$ cat config.mk
export PLATFORM = asap7
export DESIGN_NAME = hazard_detection_unit
export DESIGN_NICKNAME = d
export VERILOG_FILES = /design/src/rtl/hazard_detection_unit_pkg.sv /design/src/rtl/hazard_detection_unit_reg_match.sv /design/src/rtl/hazard_detection_unit.sv
export SDC_FILE = /design/constraint.sdc
export NUM_CORES = 1
export LEC_CHECK = 0
export BUFFER_PORTS_ARGS = -buffer_cell BUFx2_ASAP7_75t_R
export CORE_MARGIN = 0.5
export CORE_UTILIZATION = 55
export CORNER = WC
export CTS_BUF_LIST = BUFx8_ASAP7_75t_R
export CTS_CLUSTER_SIZE = 25
export DETAILED_ROUTE_END_ITERATION = 8
export GPL_TIMING_DRIVEN = 0
export PLACE_DENSITY = 0.8
export SLEW_MARGIN = 10
export SYNTH_ARGS = -nofsm -noshare
export SYNTH_HDL_FRONTEND = slang
export SYNTH_SLANG_ARGS = --single-unit
$ cat constraint.sdc
# times in ps, capacitances in fF
create_clock -name clk -period 600 [get_ports clk]
set_input_delay 30 -clock clk [delete_from_list [all_inputs] [get_ports clk]]
set_output_delay 30 -clock clk [all_outputs]
set_load 0.5 [all_outputs]
$ cat src/rtl/hazard_detection_unit_pkg.sv
// Shared pipeline constants for register-address handling.
// Also used by the forwarding unit.
package hazard_detection_unit_pkg;

    localparam int unsigned REG_ADDR_W = 5;
    localparam logic [REG_ADDR_W-1:0] REG_ZERO = 5'd0;

endpackage

$ cat src/rtl/hazard_detection_unit_reg_match.sv
// Register-address compare with x0 exclusion.
// The match is gated by an enable, such as "EX holds a load".
import hazard_detection_unit_pkg::*;

module hazard_detection_unit_reg_match (
    input  logic                  i_en,
    input  logic [REG_ADDR_W-1:0] i_rd,
    input  logic [REG_ADDR_W-1:0] i_rs,
    output logic                  o_match
);

    assign o_match = i_en && (i_rd != REG_ZERO) && (i_rd == i_rs);

endmodule

$ cat src/rtl/hazard_detection_unit.sv
// Load-use hazard detector.
// Decides stalls combinationally and keeps registered stall status and a saturating stall counter.
import hazard_detection_unit_pkg::*;

module hazard_detection_unit #(
    parameter int unsigned CNT_W = 32
) (
    input  logic                  clk,
    input  logic                  reset,
    input  logic [REG_ADDR_W-1:0] ID_EX_RegisterRd,
    input  logic [REG_ADDR_W-1:0] IF_ID_RegisterRs1,
    input  logic [REG_ADDR_W-1:0] IF_ID_RegisterRs2,
    input  logic                  ID_EX_MEMRead,
    output logic                  PCWrite,
    output logic                  IF_ID_Write,
    output logic                  ID_EX_MuxSelect,
    output logic                  hazard_rs1,
    output logic                  hazard_rs2,
    output logic                  stall_q,
    output logic [CNT_W-1:0]      stall_count
);

    logic             w_hazard_rs1;
    logic             w_hazard_rs2;
    logic             w_stall;
    logic             w_cnt_sat;
    logic             r_stall;
    logic [CNT_W-1:0] r_stall_count;

    hazard_detection_unit_reg_match u_match_rs1 (
        .i_en    (ID_EX_MEMRead),
        .i_rd    (ID_EX_RegisterRd),
        .i_rs    (IF_ID_RegisterRs1),
        .o_match (w_hazard_rs1)
    );

    hazard_detection_unit_reg_match u_match_rs2 (
        .i_en    (ID_EX_MEMRead),
        .i_rd    (ID_EX_RegisterRd),
        .i_rs    (IF_ID_RegisterRs2),
        .o_match (w_hazard_rs2)
    );

    // A double match still yields a single one-cycle stall.
    assign w_stall   = w_hazard_rs1 | w_hazard_rs2;
    assign w_cnt_sat = &r_stall_count;

    always_comb begin
        PCWrite         = ~w_stall;
        IF_ID_Write     = ~w_stall;
        ID_EX_MuxSelect = w_stall;
        hazard_rs1      = w_hazard_rs1;
        hazard_rs2      = w_hazard_rs2;
    end

    always_ff @(posedge clk or posedge reset) begin
        if (reset) begin
            r_stall       <= 1'b0;
            r_stall_count <= '0;
        end else begin
            r_stall <= w_stall;
            if (w_stall && !w_cnt_sat) begin
                r_stall_count <= r_stall_count + {{(CNT_W-1){1'b0}}, 1'b1};
            end
        end
    end

    assign stall_q     = r_stall;
    assign stall_count = r_stall_count;

endmodule

==> flow_metrics.py <==
metrics = {
    "routing": {
        "route.vias.total": 1955,
        "ant_nets": 0,
        "m4WireLength_um": 31,
        "first_iter_violations": 42,
        "dr.pass1.iters": 4,
        "via_per_inst": 5.89,
        "avgRoutedWirePerCell_um": 1.48,
        "drt_wl_total_um": 492,
        "drcViolationCount": 0,
        "dr_wl_m3_um": 250,
        "highest_layer": "M5",
        "wl_m2_um": 185,
    },
    "pwr": {
        "irDropWorstVdd_v": 0.00105,
        "clockPowerShare_pct": 40.4,
        "p_int_w": 0.0000884,
        "p_leak_nw": 403,
        "combPwrFrac_pct": 20.7,
        "p_per_area_mw_per_mm2": 3370,
        "seq_power_share_pct": 38.8,
        "switchingPower_w": 0.0000326,
        "swShare_pct": 26.8,
    },
    "floorplan": {
        "initial_core_util_pct": 58.0,
        "placementRows": 25,
        "coreArea_um2": 47.0,
        "num_io_pins": 56,
        "die-area_um2": 64.7,
        "die_x_um": 8.04,
        "die_y_um": 8.04,
    },
    "clock_tree": {
        "clk_latency_ps": 66,
        "clk_path_buf_depth": 2,
        "htree_levels": 2,
        "clk_pin_slew_ps": 21,
        "numCtsBuffers": 5,
        "cts_resized": 0,
        "clockRootBuffer": "BUFx8",
        "cts_tree": "done",
        "cts.sinks": 33,
    },
    "place": {
        "port_buffers": 55,
        "dp.cells": 321,
        "routabilityCongestion": 0.522,
        "dp_hpwl_um": 382,
        "post-place-ws_ps": 19.8,
    },
    "global_routing": {
        "grt_overflow": 0,
        "grt_max_degree": 15,
        "grt_pass1_wl_um": 844,
        "grtUsageTotal_pct": 10.1,
        "grt_pass1_vias": 1918,
    },
    "layout": {
        "final_cell_mix": "59 x BUFx2, 40 x INVx1, 33 x DFFASRHQNx1, 33 x TIEHIx1, 21 x XNOR2x2",
        "final_nets": 299,
        "drive_gt1_share_pct": 44.0,
        "area_growth_pct": 31.8,
        "fin_util_pct": 76.5,
        "fin_cells": 332,
        "layout_commonest_cell": "BUFx2",
        "antennaDiodeCount": 0,
    },
    "synthesis": {
        "synthesis.area_um2": 27.3,
        "ys_warn_count": 1,
        "synth.avg_cell_area_um2": 0.150,
        "synth_seq_cells": 33,
        "synth_seq_area_share_pct": 45.8,
        "synthDistinctLibCells": 29,
        "synth_cells": 182,
    },
    "timing": {
        "slew_headroom_pct": 72.7,
        "timing.final.ws_setup_ps": 13.6,
        "clock_skew_ps": 2.73,
        "slew_viol_final": 0,
        "timing.fmax_mhz": 1710,
        "setup-violations-final": 0,
        "finalSetupTns_ps": 0,
        "tightest_slew_ps": 87.3,
        "rsz0062_at_grt": "no",
        "hold_violations": 0,
        "min_period_over_period_pct": 97.7,
        "layout_min_cycle_time_ps": 586,
    },
    "critical_path": {
        "path_class": "register to register",
        "r2r_start": "stall_count[0]",
        "cp-startpoint": "stall_count[0]",
        "crit_path_max_fanout": 10,
        "worstSetupStartpointType": "register",
        "arrival_ps": 623,
        "endpoint_kind": "register",
        "required_ps": 637,
    },
    "run": {
        "cap_violations": 0,
    },
    "worst_hold_path": {
        "min_path_type": "input port to asynchronous set/reset pin",
    },
    "outcome": {
        "outcome": "complete, no violations",
    },
}
==> cells in the mapped netlist <==
library cell   n  share of area, %
BUFx3          3              0.96
AND2x2         6               1.9
XOR2x2         8               4.7
XNOR2x1        2               1.3
XNOR2x2       21                12
OR3x1         17               5.4
OR2x6          1              0.64
OAI21x1        6               2.6
OR5x1          4               1.7
AO221x1        2               1.1
INVx1         41               6.6
AND3x1         2              0.64
OR5x2          2              0.96
NOR2x1         2              0.64
TIEHIx1        1              0.16
OR2x2          2              0.64
OA21x2         2              0.75
AND4x1         2              0.75
DFFASRHQNx1   33                46
AND5x1         1              0.43
AO22x1         1              0.48
OR4x2          7               3.0
BUFx2          1              0.27
OR2x4          1              0.43
OR4x1          9               3.4
NAND2x1        1              0.32
NOR3x1         2               1.2
BUFx6f         1              0.53
AOI21x1        1              0.43
==> repair_timing <==
| action | in CTS | in global routing |
|---|---|---|
| setup buffers | 0 | 2 |
| endpoints found under the setup margin | 0 | 1 |
| hold buffers | 1 | 0 |
| hold endpoints to repair | 8 | 0 |
==> cells by family after synthesis <==
| group | share of synthesized area (%) |
|---|---|
| and+or+nand+nor | 22.1 |
| other | 0.160 |
| buffers and inverters | 8.33 |
| AOI/OAI and AO/OA | 5.29 |
| xor gates and xnor gates | 18.3 |
| DFF | 45.8 |
==> through the flow <==
stage	hold slack [ps]	total power (W)	cell area [um2]
final	3.51	0.000121	36.0
after global placement	87.2	0.0000705	34.2
after floorplan	82.1	0.0000624	28.7
after CTS	3.49	0.000120	35.8
after global routing	4.44	0.000125	36.0
after detailed placement	50.9	0.0000714	34.5
==> layer usage <==
layer  vias to the layer above  GRT usage [%]
M1                         755              -
M2                        1048           22.8
M3                         112           20.0
M4                          40           2.52
M5                           0           4.30
M6                           0              0
M7                           -              0
==> worst paths after layout <==
kind                                    to  slack [ps]  depth (start not counted)
setup / recovery            stall_count[5]          14                          9
min in group clk                   stall_q          73                          5
setup reg to reg            stall_count[5]          14                          9
hold reg to reg            stall_count[31]          90                          1
hold / removal             stall_count[11]           4                          3
max in group asynchronous  stall_count[25]         521                          4
==> power by group through the flow <==
stage	clock [W]	sequential, W	combinational (W)
2_1_floorplan	0	0.0000475	0.0000149
3_3_place_gp	0	0.0000481	0.0000224
3_5_place_dp	0	0.0000482	0.0000232
4_1_cts	0.0000494	0.0000474	0.0000233
5_1_grt	0.0000512	0.0000475	0.0000267
6_report	0.0000491	0.0000471	0.0000252
==> sequential cells by signal (all words and copies together), names as in the netlist <==
signal and count:
stall_count 32, stall_q 1
==> worst max-delay path: stages, from the launching register on <==
cell,delay [ps]
DFFASRHQNx1,115
OR4x2,91
OR4x1,68
BUFx6f,37
NOR3x1,36
AO22x1,42
BUFx3,38
BUFx3,46
OR3x1,41
XNOR2x2,39
==> area by class of cell <==
| cell class | instances | area (um2) |
|---|---|---|
| Tie cell | 33 | 1.44 |
| Tap cell | 50 | 1.46 |
| Clock buffer | 7 | 1.22 |
| Multi-Input combinational cell | 102 | 12.5 |
| Fill cell | 244 | 11.1 |
| Buffer | 5 | 0.481 |
| Clock inverter | 1 | 0.0583 |
| Inverter | 41 | 1.81 |
| Sequential cell | 33 | 12.5 |
| Timing Repair Buffer | 60 | 4.52 |
(Power assumes the default switching activity.)
